==> src/rtl/eth_pcs_tx_gearbox_pkg.sv <==
// Shared 10GBASE-R PCS constants: sync headers, block framing and TX gearbox sizing.
// The gearbox logic in the other rtl/ files depends on the relationships between these values.
package eth_pcs_tx_gearbox_pkg;

    localparam int unsigned W_SYNC   = 2;
    localparam int unsigned W_DATA   = 64;
    localparam int unsigned W_BLK    = W_SYNC + W_DATA;
    localparam int unsigned W_GB_OUT = 32;
    localparam int unsigned GB_BUF_W = 96;
    localparam int unsigned FILL_W   = 7;

    localparam logic [W_SYNC-1:0] SYNC_DATA = 2'b01;
    localparam logic [W_SYNC-1:0] SYNC_CTRL = 2'b10;

    // Line order: blk[0] is the first bit on the wire, so the sync header sits at the bottom.
    function automatic logic [W_BLK-1:0] make_block(input logic [W_SYNC-1:0] sync_hdr,
                                                    input logic [W_DATA-1:0] data);
        return {data, sync_hdr};
    endfunction

endpackage

==> src/rtl/eth_pcs_tx_gb_insert.sv <==
// Combinational insert of one 66-bit block into the gearbox bit buffer at an even offset 0..30.
// Only offset bits [4:1] steer the shifter, which keeps the barrel shift at 16 positions.
module eth_pcs_tx_gb_insert
    import eth_pcs_tx_gearbox_pkg::*;
#(
    parameter int unsigned BUF_W = GB_BUF_W
) (
    input  logic [BUF_W-1:0]  buf_i,
    input  logic [W_BLK-1:0]  blk_i,
    input  logic [FILL_W-1:0] offset_i,
    output logic [BUF_W-1:0]  buf_o
);

    logic [BUF_W-1:0] blk_ext;
    logic [BUF_W-1:0] blk_shifted;
    logic [4:0]       shamt;
    logic             unused_offset;

    // Insert offsets are always even and below 32.
    assign shamt         = {offset_i[4:1], 1'b0};
    assign unused_offset = ^{offset_i[FILL_W-1:5], offset_i[0]};

    always_comb begin
        blk_ext     = BUF_W'(blk_i);
        blk_shifted = blk_ext << shamt;
        buf_o       = buf_i | blk_shifted;
    end

endmodule

==> src/rtl/eth_pcs_tx_gearbox.sv <==
// 10GBASE-R TX gearbox: 66-bit blocks in, continuous 32-bit words out (16 blocks per 33 words).
// fill_q counts valid buffer bits; every bit at or above fill_q is kept zero so inserts can OR.
module eth_pcs_tx_gearbox
    import eth_pcs_tx_gearbox_pkg::*;
#(
    parameter int unsigned W_OUT = W_GB_OUT,
    parameter int unsigned BUF_W = GB_BUF_W
) (
    input  logic              i_clk,
    input  logic              i_reset,
    input  logic              i_valid,
    input  logic [W_SYNC-1:0] i_sync_hdr,
    input  logic [W_DATA-1:0] i_data,
    output logic              o_ready,
    output logic              o_valid,
    output logic [W_OUT-1:0]  o_data,
    output logic              o_underflow
);

    logic [FILL_W-1:0] fill_q, fill_d;
    logic [BUF_W-1:0]  buf_q, buf_d;
    logic              valid_q, valid_d;
    logic [W_OUT-1:0]  data_q, data_d;
    logic              underflow_q, underflow_d;

    logic              can_load;
    logic [W_BLK-1:0]  blk;
    logic [BUF_W-1:0]  merged;

    assign blk      = make_block(i_sync_hdr, i_data);
    assign can_load = (fill_q < FILL_W'(W_OUT));
    assign o_ready  = !i_reset && can_load;

    eth_pcs_tx_gb_insert #(
        .BUF_W (BUF_W)
    ) u_insert (
        .buf_i    (buf_q),
        .blk_i    (blk),
        .offset_i (fill_q),
        .buf_o    (merged)
    );

    always_comb begin
        fill_d      = fill_q;
        buf_d       = buf_q;
        valid_d     = 1'b0;
        data_d      = data_q;
        underflow_d = 1'b0;

        if (!can_load) begin
            // Enough residual bits for a word: drain only, upstream block is left waiting.
            data_d  = buf_q[W_OUT-1:0];
            buf_d   = buf_q >> W_OUT;
            fill_d  = fill_q - FILL_W'(W_OUT);
            valid_d = 1'b1;
        end else if (i_valid) begin
            data_d  = merged[W_OUT-1:0];
            buf_d   = merged >> W_OUT;
            fill_d  = fill_q + FILL_W'(W_BLK - W_OUT);
            valid_d = 1'b1;
        end else begin
            underflow_d = 1'b1;
        end
    end

    always_ff @(posedge i_clk) begin
        if (i_reset) begin
            fill_q      <= '0;
            buf_q       <= '0;
            valid_q     <= 1'b0;
            data_q      <= '0;
            underflow_q <= 1'b0;
        end else begin
            fill_q      <= fill_d;
            buf_q       <= buf_d;
            valid_q     <= valid_d;
            data_q      <= data_d;
            underflow_q <= underflow_d;
        end
    end

    assign o_valid     = valid_q;
    assign o_data      = data_q;
    assign o_underflow = underflow_q;

endmodule

==> config.mk <==
export PLATFORM = asap7
export DESIGN_NAME = eth_pcs_tx_gearbox
export DESIGN_NICKNAME = d
export VERILOG_FILES = /design/src/rtl/eth_pcs_tx_gearbox_pkg.sv /design/src/rtl/eth_pcs_tx_gb_insert.sv /design/src/rtl/eth_pcs_tx_gearbox.sv
export SDC_FILE = /design/constraint.sdc
export NUM_CORES = 1
export LEC_CHECK = 0
export BUFFER_PORTS_ARGS = -buffer_cell BUFx2_ASAP7_75t_R
export CAP_MARGIN = 25
export CORE_MARGIN = 3
export CORE_UTILIZATION = 50
export CORNER = TC
export DETAILED_ROUTE_END_ITERATION = 7
export PLACE_DENSITY_LB_ADDON = 0.05
export SLEW_MARGIN = 40
export SYNTH_ARGS = -nofsm -noshare
export SYNTH_HDL_FRONTEND = slang
export SYNTH_SLANG_ARGS = --single-unit
export TNS_END_PERCENT = 10
==> constraint.sdc <==
# times in ps, capacitances in fF
create_clock -name i_clk -period 260 [get_ports i_clk]
set_input_delay 26 -clock i_clk [delete_from_list [all_inputs] [get_ports i_clk]]
set_output_delay 26 -clock i_clk [all_outputs]
set_load 10 [all_outputs]
### Yosys cells after proc, flatten, opt, wreduce, memory -nomap -nowiden

Index checks and enable logic that the tools add are counted.

| operators by class | value |
|---|---|
| reductions and logical operators | 3 |
| $add $sub $neg | 2 |
| bitwise logic cells | 2 |
| shift operators | 1 |
| multiplexer cells | 9 |
| order comparisons | 1 |
| eq/ne operators | 1 |

Operator list:

| kind | count |
|---|---|
| $mux 64 | 2 |
| $or 64x96->96 | 1 |
| $shl 66x5->96 | 1 |
| $mux 32 | 2 |
| $mux 7 | 2 |
| $add 7x6->7 const B | 1 |
| $lt 7x6->1 const B | 1 |
| $sub 7x6->7 const B | 1 |
| $mux 1 | 3 |
| $ne 2x2->1 const B | 1 |
| $reduce_or 2->1 | 1 |
| $logic_and 1x1->1 | 1 |
| $logic_not 1->1 | 1 |
| $not 1->1 | 1 |

| word-level totals | value |
|---|---|
| logic and storage cells | 24 |
| output and inout bits | 35 |
| input bits | 69 |
| bits in registers | 105 |

### Logic depth before layout (Yosys ltp)

Gate-level depths: netlist (run 1).

| logic depth | value |
|---|---|
| depth in word-level cells | 4 |
| depth in mapped cells | 8 |
| mapped depth without buffers | 5 |

### Hierarchy

Synthesis (run 1) repeated with hierarchy kept, for this count alone.

| second synthesis, totals | value |
|---|---|
| cell total of the unflattened synthesis | 1114 |
| area total of the unflattened synthesis | 136.644 um^2 |

Modules (own cells, without submodules):

| module | seq. area each (um^2) | cells each | area each (um^2) | times used |
|---|---|---|---|---|
| eth_pcs_tx_gearbox | 30.326 | 527 | 72.098 | 1 |
| eth_pcs_tx_gb_insert | 0.000 | 587 | 64.546 | 1 |

### Worst setup path before layout (run 1)

Ideal clock, no wire load.

| timing path | value |
|---|---|
| path kind | register to register |
| start | register fill_q[1] |
| end | register buf_q[13] |
| required time | 240.2 ps |
| period minus slack after synthesis | 266.9 ps |
| buffers on the path | 2 |
| data arrival time | 247.1 ps |
| setup slack | -6.9 ps |
| cell stages (with the launch flop) | 8 |
| library setup time | 19.8 ps |
| path through | DFFHQNx1 > INVx2 > AND2x2 > BUFx3 > BUFx3 > NAND2x1 > AND4x1 > OA31x2 |

| between the ends | value |
|---|---|
| longest elaborated chain between the ends | 4 |
| elaborated cells on any way between the ends | 6 |
| those cells by class | order compare (1); eq/ne (1); shift (1); mux (2); bitwise (1) |

RTL lines:

| item | line | source |
|---|---|---|
| from (decl) | eth_pcs_tx_gearbox.sv:20 | `logic [FILL_W-1:0] fill_q, fill_d;` |
| from (signal assigned) | eth_pcs_tx_gearbox.sv:74 | `fill_q <= fill_d;` |
| $shl 66x5->96 | eth_pcs_tx_gb_insert.sv:25 | `blk_shifted = blk_ext << shamt;` |
| $or 64x96->96 | eth_pcs_tx_gb_insert.sv:26 | `buf_o = buf_i \| blk_shifted;` |
| $mux 64 | eth_pcs_tx_gearbox.sv:56 | `end else if (i_valid) begin` |
| $mux 64 | eth_pcs_tx_gearbox.sv:50 | `if (!can_load) begin` |
| to (signal assigned) | eth_pcs_tx_gearbox.sv:75 | `buf_q <= buf_d;` |
| to (decl) | eth_pcs_tx_gearbox.sv:21 | `logic [BUF_W-1:0] buf_q, buf_d;` |

Parallel ways exist; a longest one is shown, timed or not. The select of a mux whose other input is x is not followed.
A chain may end at the register's enable or synchronous reset.

### Worst setup path after layout (run 1)

| timing path | value |
|---|---|
| start | register fill_q[2] |
| end | register data_q[19], in the netlist o_data[19] |

| between the ends | value |
|---|---|
| longest elaborated chain between the ends | 4 |
| elaborated cells on any way between the ends | 6 |
| those cells by class | order compare (1); eq/ne (1); shift (1); mux (2); bitwise (1) |

RTL lines:

| item | line | source |
|---|---|---|
| $shl 66x5->96 | eth_pcs_tx_gb_insert.sv:25 |  |
| $or 64x96->96 | eth_pcs_tx_gb_insert.sv:26 |  |
| $mux 32 | eth_pcs_tx_gearbox.sv:56 |  |
| $mux 32 | eth_pcs_tx_gearbox.sv:50 |  |
| to (signal assigned) | eth_pcs_tx_gearbox.sv:77 | `data_q <= data_d;` |
| to (decl) | eth_pcs_tx_gearbox.sv:23 | `logic [W_OUT-1:0] data_q, data_d;` |

Parallel ways exist; a longest one is shown, timed or not. The select of a mux whose other input is x is not followed.

==> flow_metrics.py, run 1 <==
metrics = {
    "drt": {
        "viasPerCell": 8.65,
        "drt_wl_total_um": 4290,
        "drt_iter0_drc": 228,
        "post_drt_wl_per_cell_um": 3.37,
        "drtPass1Iterations": 4,
        "remaining_drc_errors": 0,
        "num_vias": 11000,
        "ant_nets": 0,
    },
    "hold_path": {
        "hold_class": "primary input to flip-flop",
        "holdPathEnd": "buf_q[62]",
        "hold_depth": 3,
        "hp-start": "i_data[62]",
    },
    "status": {
        "violations": "negative setup slack",
        "outcome": "complete, but fails checks",
    },
    "job": {
        "cap_violations": 0,
    },
    "placed_design": {
        "place_worst_setup_slack_ps": -31.7,
        "dpl.cell_count": 1232,
        "place.gp.congestion": 0.664,
        "portBuffers": 103,
        "hpwlAfterDp_um": 3410,
    },
    "finish": {
        "stdcell_count": 1272,
        "syn2layout_area_growth_pct": 17.1,
        "fin_util_pct": 60.5,
        "drive_above_1_share_pct": 51.7,
        "num-nets-final": 1222,
        "final_cell_mix": "BUFx2, DFFHQNx1, BUFx3, INVx1, NAND2x1",
        "num_antenna_cells": 0,
        "final_common_cell": "BUFx2",
    },
    "floorplan": {
        "initial_core_util_pct": 51.7,
        "die_h_um": 21.8,
        "die_w_um": 21.8,
        "dieArea_sq_um": 477,
        "io_pins": 104,
        "row_count": 57,
        "core_sq_um": 243,
    },
    "timing": {
        "worst_pin_slew_ps": 142,
        "period_needed_ps": 294,
        "drv_slew": 0,
        "hold_violations": 0,
        "layout_setup_ws_ps": -34.2,
        "max_slew_margin_pct": 55.5,
        "fmax_mhz": 3400,
        "rsz0062_at_grt": "true",
        "setup_viol": 92,
        "period_share_pct": 113,
        "finClkSkew_ps": 6.33,
        "hold_slack_ps": 4.28,
    },
    "clock_network": {
        "cts.htree.levels": 3,
        "numCtsBuffers": 9,
        "clk_path_buf_depth": 2,
        "clock-sinks": 104,
        "clkSlewWorstSetupHoldPaths_ps": 34,
        "root_buffer": "BUFx4",
        "cts_tree": "done",
        "worstSkewPairLatency_ps": 71,
    },
    "critical_path": {
        "critPathKind": "flip-flop to flip-flop",
        "cpMaxStageDelayCell": "DFFHQNx3",
        "rr_endpoint": "o_data[19]",
        "reg2regPathDepth": 8,
        "max_stage_delay_ps": 78,
        "start_kind": "flip-flop",
        "r2r_slack_ps": -34,
        "crit_top_cell": "BUFx6f",
        "crit_path_end_kind": "flip-flop",
        "arrival_ps": 348,
        "crit_required_ps": 313,
        "path_cells": "BUFx6f, INVx8, BUFx12f, BUFx6f, AOI21x1, AO22x2, OR4x1, AOI221x1",
        "r2r_start": "fill_q[2]",
        "worstPathMaxFanout": 5,
    },
    "global_route": {
        "grt_use_total_pct": 10.3,
        "grt_pass1_wl_um": 6020,
        "grt_pass1_vias": 9204,
        "grt_max_degree": 55,
        "grt_overflow_total": 0,
    },
    "synth": {
        "yosys_warnings": 1,
        "async_flop_share_pct": 0,
        "synth_compound_area_share_pct": 41.6,
        "synth_simple_gate_area_share_pct": 24.0,
        "synth_top_area_share_pct": 24.2,
        "synth_xor_area_share_pct": 0.256,
        "yosys-top-cells-area": "DFFHQNx1, OA31x2, NAND2x1",
        "synthAdderAreaFrac_pct": 0,
        "syn_area_sq_um": 125,
        "ys_seq_elements": 104,
        "syn_area_per_cell_sq_um": 0.126,
        "synth_nets": 1062,
        "synth_comb_area_leader": "compound AO/OA/AOI/OAI gates",
        "ys_types": 41,
        "post_synth_inst_count": 993,
        "yosysSeqAreaShare_pct": 24.2,
        "yosys.area.top_type": "DFFHQNx1",
        "synth_flop_cell": "DFFHQNx1",
    },
    "power_and_ir_drop": {
        "ir_drop_mv": 4.43,
        "powerDensity_nw_per_um2": 11100,
        "p_leak_uw": 0.134,
    },
}
## how the worst max path moves through the flow
stage               startpoint          to  slack, ps  cells after the start
global placement     fill_q[2]   buf_q[32]        -30                      7
finish               fill_q[2]  o_data[19]        -34                      8
CTS                  fill_q[2]   buf_q[32]        -30                      8
floorplan            fill_q[1]  o_data[31]         -1                      6
detailed placement   fill_q[2]   buf_q[32]        -32                      7
global route         fill_q[2]  o_data[19]        -36                      8
## cell usage after synthesis, types with 34 or more instances
cell type  number
AND2x2         72
AND3x1         37
AO21x1         53
AOI21x1        50
BUFx2          56
DFFHQNx1      104
INVx1          82
NAND2x1        74
OA211x2        42
OA21x2         51
OA31x2         41
OR2x2          42
OR3x1          34
## sequential cells by signal, summed over array words and instances (netlist names)
name	count
fill_q	6
buf_q	64
o_data	32
o_underflow	1
o_valid	1
## kinds of logic after synthesis
logic type | count (synthesis)
AO/OA/AOI/OAI | 389
AND/OR/NAND/NOR | 322
buffers and inverters | 176
flip-flops | 104
XOR/XNOR | 2
## stage by stage
step	cell area [sq um]	setup TNS, ps	total power (uW)
detailed placement	139	-1750	1280
floorplan	126	-7.14	1120
finish	147	-1958	1630
global route	147	-2416	1670
CTS	145	-1644	1610
global placement	139	-1638	1280
## what timing repair did
| item | CTS | global route |
|---|---|---|
| hold endpoints to repair | 6 | 1 |
| setup buffers | 9 | 3 |
| setup endpoints to repair | 92 | 94 |
| cloned | 6 | 0 |
| hold buffers | 5 | 1 |
| resized for setup | 57 | 29 |
| pin swaps | 21 | 35 |
## worst max-delay path, delay by kind of cell, from the launching register on
kind / cells / cell delay [ps]
AO/OA/AOI/OAI: 3 / 71
AND/OR/NAND/NOR: 1 / 45
flip-flops: 1 / 78
buffers and inverters: 4 / 77
## area by class of cell
class	instances	area (sq um)
clock buffers	12	1.68
clock inverters	4	0.481
fillers	1388	95.8
inverters	86	3.92
multi-input cells	713	84.2
flip-flops and latches	104	30.4
well taps	114	3.32
repair buffers	239	22.9
## where the power goes
group	total, uW	leakage, uW	internal, uW	switching [uW]
logic	757	0.108	340	416
registers	554	0.0235	528	26.1
clock network	322	0.00287	136	187
total	1630	0.134	1000	629
## routing by layer
layer | up-vias | GRT usage (%) | wire [um] | share of wire [%]
M1 | 3969 | - | - | -
M4 | 89 | 5.82 | 724 | 17
M3 | 931 | 18.7 | 1890 | 44
M7 | - | 0 | 0 | 0
M6 | 0 | 0 | 3 | 0.070
M5 | 4 | 1.97 | 93 | 2.2
M2 | 6009 | 23.7 | 1580 | 37
(Power assumes the default switching activity.)
==> inputs of run 2 (changes only) <==
Settings changed: SYNTH_HIERARCHICAL set to 1, SYNTH_MINIMUM_KEEP_SIZE set to 0.
==> run 2 against run 1 <==
Effect of this change: the flow still finishes with violations (negative setup slack); sequential share of layout area down 1.7 points; register-to-register slack worse by 69 ps; cell count rose by 14%; worst setup slack got worse by 69 ps; non-clock buffer count is 18 higher; first-iteration DRC count up 46%; global-route usage down 0.59 points; clock power decreased by 15%; synthesized cell count up 12%; critical path type unchanged; final area up 8.8%; power fell by 3.3%; worst hold slack got worse by 1.1 ps.
==> flow_metrics.py, run 2 <==
metrics = {
    "clock_network": {
        "clk_path_buf_depth": 2,
        "cts.htree.levels": 3,
        "numCtsBuffers": 9,
        "root_buffer": "BUFx4",
        "cts_tree": "done",
        "clock-sinks": 104,
        "clkSlewWorstSetupHoldPaths_ps": 37,
        "worstSkewPairLatency_ps": 71,
    },
    "power_and_ir_drop": {
        "powerDensity_nw_per_um2": 9890,
        "p_leak_uw": 0.140,
        "ir_drop_mv": 5.34,
    },
    "timing": {
        "setup_viol": 94,
        "hold_violations": 0,
        "period_needed_ps": 364,
        "period_share_pct": 140,
        "rsz0062_at_grt": "true",
        "worst_pin_slew_ps": 172,
        "max_slew_margin_pct": 46.2,
        "drv_slew": 0,
        "setup_tns_ps": -7500,
        "layout_setup_ws_ps": -104,
        "fmax_mhz": 2750,
        "finClkSkew_ps": 6.54,
    },
    "floorplan": {
        "io_pins": 104,
        "die_h_um": 22.5,
        "die_w_um": 22.5,
        "row_count": 60,
        "dieArea_sq_um": 508,
        "core_sq_um": 267,
        "initial_core_util_pct": 51.2,
    },
    "global_route": {
        "grt_max_degree": 65,
        "grt_use_total_pct": 9.68,
        "grt_pass1_wl_um": 6120,
        "grt_overflow_total": 0,
        "grt_pass1_vias": 10100,
    },
    "finish": {
        "drive_above_1_share_pct": 38.4,
        "final_cell_mix": "INVx1, BUFx3, DFFHQNx1, BUFx2, NOR2x1",
        "num_antenna_cells": 0,
        "regMostFlops": "buf_q",
        "fillerInstances": 1602,
        "seq_area_sq_um": 30.3,
        "final_common_cell": "INVx1",
        "multi_input_area_sq_um": 91.5,
        "largest_register_ffs": 64,
        "stdcell_area_sq_um": 160,
        "syn2layout_area_growth_pct": 16.9,
        "num-nets-final": 1388,
    },
    "critical_path": {
        "crit_path_end_kind": "flip-flop",
        "reg2regPathDepth": 10,
        "r2r_slack_ps": -104,
        "critPathKind": "flip-flop to flip-flop",
        "start_kind": "flip-flop",
        "worstPathMaxFanout": 6,
        "arrival_ps": 419,
        "crit_required_ps": 315,
    },
    "hold_path": {
        "hold_depth": 4,
        "hold_class": "primary input to flip-flop",
    },
    "status": {
        "violations": "negative setup slack",
        "outcome": "complete, but fails checks",
    },
    "drt": {
        "drt_iter0_drc": 332,
        "drt_wl_total_um": 4280,
        "num_vias": 11600,
        "drtPass1Iterations": 4,
        "remaining_drc_errors": 0,
        "viasPerCell": 8.06,
        "ant_nets": 0,
        "post_drt_wl_per_cell_um": 2.96,
    },
    "synth": {
        "syn_area_sq_um": 137,
        "syn_area_per_cell_sq_um": 0.123,
        "yosys_warnings": 33,
        "post_synth_inst_count": 1113,
    },
    "placed_design": {
        "hpwlAfterDp_um": 3430,
        "place.gp.congestion": 0.629,
        "placed_cell_area_sq_um": 154,
        "portBuffers": 103,
    },
    "job": {
        "cap_violations": 0,
    },
}
## run 2: worst paths after layout
kind,startpoint,end
min,i_reset,o_valid
min reg2reg,buf_q[62],buf_q[30]
max,fill_q[2],buf_q[18]
max reg2reg,fill_q[2],buf_q[18]
## run 2: repair_timing
item / in CTS / in global routing
hold endpoints to repair: 0 / 0
cloned: 1 / 6
hold buffers: 0 / 0
gates resized for setup: 24 / 34
pin swaps: 14 / 35
setup endpoints to repair: 94 / 96
setup buffers: 0 / 5
## run 2: worst max-delay path, stage by stage, from the launching register on
cell and delay, ps:
DFFHQNx2 86, INVx5 28, BUFx8 33, AND2x2 21, AOI21x1 12, AO22x1 31, AO221x1 45, AOI22x1 22
NAND2x1 10, OA211x2 39, AOI211x1 14
## run 2: cell type report
type / count / area share (%)
Tap cell: 120 / 2.19
Clock buffer: 10 / 0.621
Timing Repair inverter: 2 / 0.0913
Tie cell: 39 / 1.07
Multi-Input combinational cell: 780 / 57.3
Inverter: 126 / 3.65
Sequential cell: 104 / 19.0
Clock inverter: 6 / 0.566
Timing Repair Buffer: 257 / 15.5
## run 2: report_power, final
| part | internal (uW) | switching [uW] | leakage [uW] |
|---|---|---|---|
| logic | 322 | 419 | 0.114 |
| registers | 525 | 37.1 | 0.0236 |
| clock network | 85.1 | 190 | 0.00212 |
| total | 932 | 647 | 0.140 |
## run 2: per-layer routing
| layer | wire length (um) | vias up | global-route usage [%] |
|---|---|---|---|
| M2 | 1580 | 6370 | 22.3 |
| M7 | 0 | - | 0 |
| M5 | 128 | 2 | 2.18 |
| M6 | 4 | 0 | 0 |
| M3 | 1970 | 801 | 18.5 |
| M1 | - | 4387 | - |
| M4 | 599 | 82 | 4.10 |
## run 2: through the flow
step,worst slack [ps],power (uW),hold WS (ps),cells,util [%]
CTS,-101,1560,5.95,1433,58.8
floorplan,-68.9,1120,50.6,1151,-
finish,-104,1580,3.15,1444,59.9
global route,-111,1620,3.59,1444,59.9
detailed placement,-93.9,1290,57.7,1416,57.8
global placement,-92.2,1290,57.6,1416,57.8
==> inputs of run 3 (changes only) <==
Settings changed: TNS_END_PERCENT 10 to 20.
==> run 3 against run 2 <==
Effect of this change: the run still ends with negative setup slack unresolved; global-route usage shrank 0.096 points; routed wire length shrank 2.6%; count of clock-buffer cells in the layout is the same; worst hold slack gained 6.9 ps; non-clock buffer count grew 11; register-to-register slack gained 20 ps; combinational power grew 0.8%; sequential share of layout area shrank 0.21 points; final area grew 1.1%; clock skew grew 0.79 ps; largest cell class unchanged; highest routed layer is now M5.
==> flow_metrics.py, run 3 (synthesis gave the netlist of run 2 again) <==
metrics = {
    "clock_network": {
        "numCtsBuffers": 9,
        "clkSlewWorstSetupHoldPaths_ps": 36,
        "clock-sinks": 104,
        "root_buffer": "BUFx4",
        "worstSkewPairLatency_ps": 71,
        "cts.htree.levels": 3,
        "cts_tree": "done",
        "clk_path_buf_depth": 2,
    },
    "timing": {
        "period_share_pct": 132,
        "rsz0062_at_grt": "true",
        "fmax_mhz": 2910,
        "worst_pin_slew_ps": 138,
        "setup_viol": 96,
        "layout_setup_ws_ps": -83.4,
        "hold_slack_ps": 10.0,
        "hold_violations": 0,
        "max_slew_margin_pct": 56.9,
        "drv_slew": 0,
        "finClkSkew_ps": 7.34,
        "period_needed_ps": 343,
    },
    "global_route": {
        "grt_use_total_pct": 9.58,
        "grt_pass1_wl_um": 6100,
        "grt_overflow_total": 0,
        "grt_pass1_vias": 10100,
        "grt_max_degree": 66,
    },
    "finish": {
        "fillerInstances": 1532,
        "drive_above_1_share_pct": 39.2,
        "stdcell_area_sq_um": 161,
        "stdcell_count": 1453,
        "largest_register_ffs": 64,
        "syn2layout_area_growth_pct": 18.2,
        "regMostFlops": "buf_q",
        "final_cell_mix": "INVx1, BUFx3, DFFHQNx1, BUFx2, NOR2x1",
        "multi_input_area_sq_um": 91.4,
        "final_common_cell": "INVx1",
        "seq_area_sq_um": 30.3,
        "num-nets-final": 1398,
        "num_antenna_cells": 0,
    },
    "floorplan": {
        "initial_core_util_pct": 51.2,
        "dieArea_sq_um": 508,
        "io_pins": 104,
        "die_w_um": 22.5,
        "die_h_um": 22.5,
        "core_sq_um": 267,
        "row_count": 60,
    },
    "drt": {
        "viasPerCell": 8.00,
        "drtPass1Iterations": 4,
        "drt_wl_total_um": 4170,
        "post_drt_wl_per_cell_um": 2.87,
        "drt_iter0_drc": 405,
        "num_vias": 11600,
        "remaining_drc_errors": 0,
        "ant_nets": 0,
    },
    "power_and_ir_drop": {
        "sw_frac_of_total_pct": 40.4,
        "p_comb_share_pct": 47.1,
        "switchingPower_uw": 641,
        "p_leak_uw": 0.143,
        "ir_drop_mv": 5.30,
        "power.internal_uw": 946,
        "p_clk_share_pct": 17.5,
        "p_total_uw": 1590,
        "p_seq_share_pct": 35.4,
        "powerDensity_nw_per_um2": 9830,
    },
    "placed_design": {
        "place.gp.congestion": 0.608,
        "dpl.cell_count": 1425,
        "placed_cell_area_sq_um": 155,
        "portBuffers": 103,
        "hpwlAfterDp_um": 3350,
    },
    "hold_path": {
        "hp-start": "i_reset",
        "holdPathEnd": "o_valid",
        "hold_class": "primary input to flip-flop",
        "hold_depth": 4,
    },
    "critical_path": {
        "r2r_start": "fill_q[2]",
        "path_cells": "INVx3, BUFx6f, AND2x2, AOI21x1, AO22x1, AO221x1, AOI22x1, NAND2x1, OA211x2, AOI211x1",
        "start_kind": "flip-flop",
        "r2r_slack_ps": -83,
        "max_stage_delay_ps": 67,
        "cpMaxStageDelayCell": "DFFHQNx1",
        "crit_required_ps": 313,
        "crit_path_end_kind": "flip-flop",
        "worstPathMaxFanout": 12,
        "critPathKind": "flip-flop to flip-flop",
        "crit_family": "compound AO/OA/AOI/OAI gates",
        "arrival_ps": 397,
        "reg2regPathDepth": 10,
        "critPathBufInv": 2,
        "rr_endpoint": "buf_q[0]",
    },
    "status": {
        "violations": "negative setup slack",
        "outcome": "complete, but fails checks",
    },
    "job": {
        "cap_violations": 0,
    },
}
[run 3: routing by layer]
layer	vias up	share of wire [%]	track usage, %	wire length (um)
M1	4406	-	-	-
M2	6403	37	22.6	1560
M3	781	47	18.4	1960
M4	34	14	3.86	575
M5	0	1.7	1.53	71
M6	0	0	0	0
M7	-	0	0	0
[run 3: layout make-up]
cell class	instances	share of cell area, %
inverters	126	3.60
clock buffers	10	0.695
repair buffers	268	16.5
tie cells	39	1.06
flip-flops and latches	104	18.8
clock inverters	5	0.587
repair inverters	1	0.0271
well taps	120	2.17
multi-input cells	780	56.6
[run 3: worst max-delay path by stage]
stage                     startpoint   endpoint  slack, ps  cells past startpoint
after global routing       fill_q[2]  buf_q[27]        -91                     10
after floorplan            fill_q[1]  buf_q[22]        -69                     11
after CTS                  fill_q[2]  buf_q[29]        -79                     10
after detailed placement   fill_q[2]  buf_q[29]        -77                     10
after global placement     fill_q[1]  buf_q[23]        -76                      9
final                      fill_q[2]   buf_q[0]        -83                     10
[run 3: worst reg2reg max path: stages, from the launching register on]
cell,delay (ps)
DFFHQNx1,67
INVx3,29
BUFx6f,30
AND2x2,23
AOI21x1,14
AO22x1,32
AO221x1,43
AOI22x1,23
NAND2x1,10
OA211x2,37
AOI211x1,16
[run 3: repair_timing]
item | 4_1_cts | 5_1_grt
setup buffers | 3 | 3
endpoints found under the setup margin | 95 | 96
resized for setup | 70 | 13
cloned | 5 | 0
hold endpoints to repair | 1 | 0
hold buffers | 1 | 0
pin swaps | 32 | 14
[run 3: metrics by stage]
| step | worst slack [ps] | setup TNS, ps | util, % |
|---|---|---|---|
| 2_1_floorplan | -68.9 | -4664 | - |
| 3_3_place_gp | -76.0 | -5922 | 58.1 |
| 3_5_place_dp | -77.4 | -6095 | 58.1 |
| 4_1_cts | -79.5 | -5777 | 60.1 |
| 5_1_grt | -90.8 | -6768 | 60.5 |
| 6_report | -83.4 | -5952 | 60.5 |
[run 3: power groups by stage]
stage          logic (uW)  registers (uW)  clock network, uW
2_1_floorplan         544             573                  0
3_3_place_gp          709             582                  0
3_5_place_dp          712             582                  0
4_1_cts               736             562                279
5_1_grt               775             565                291
6_report              747             562                278
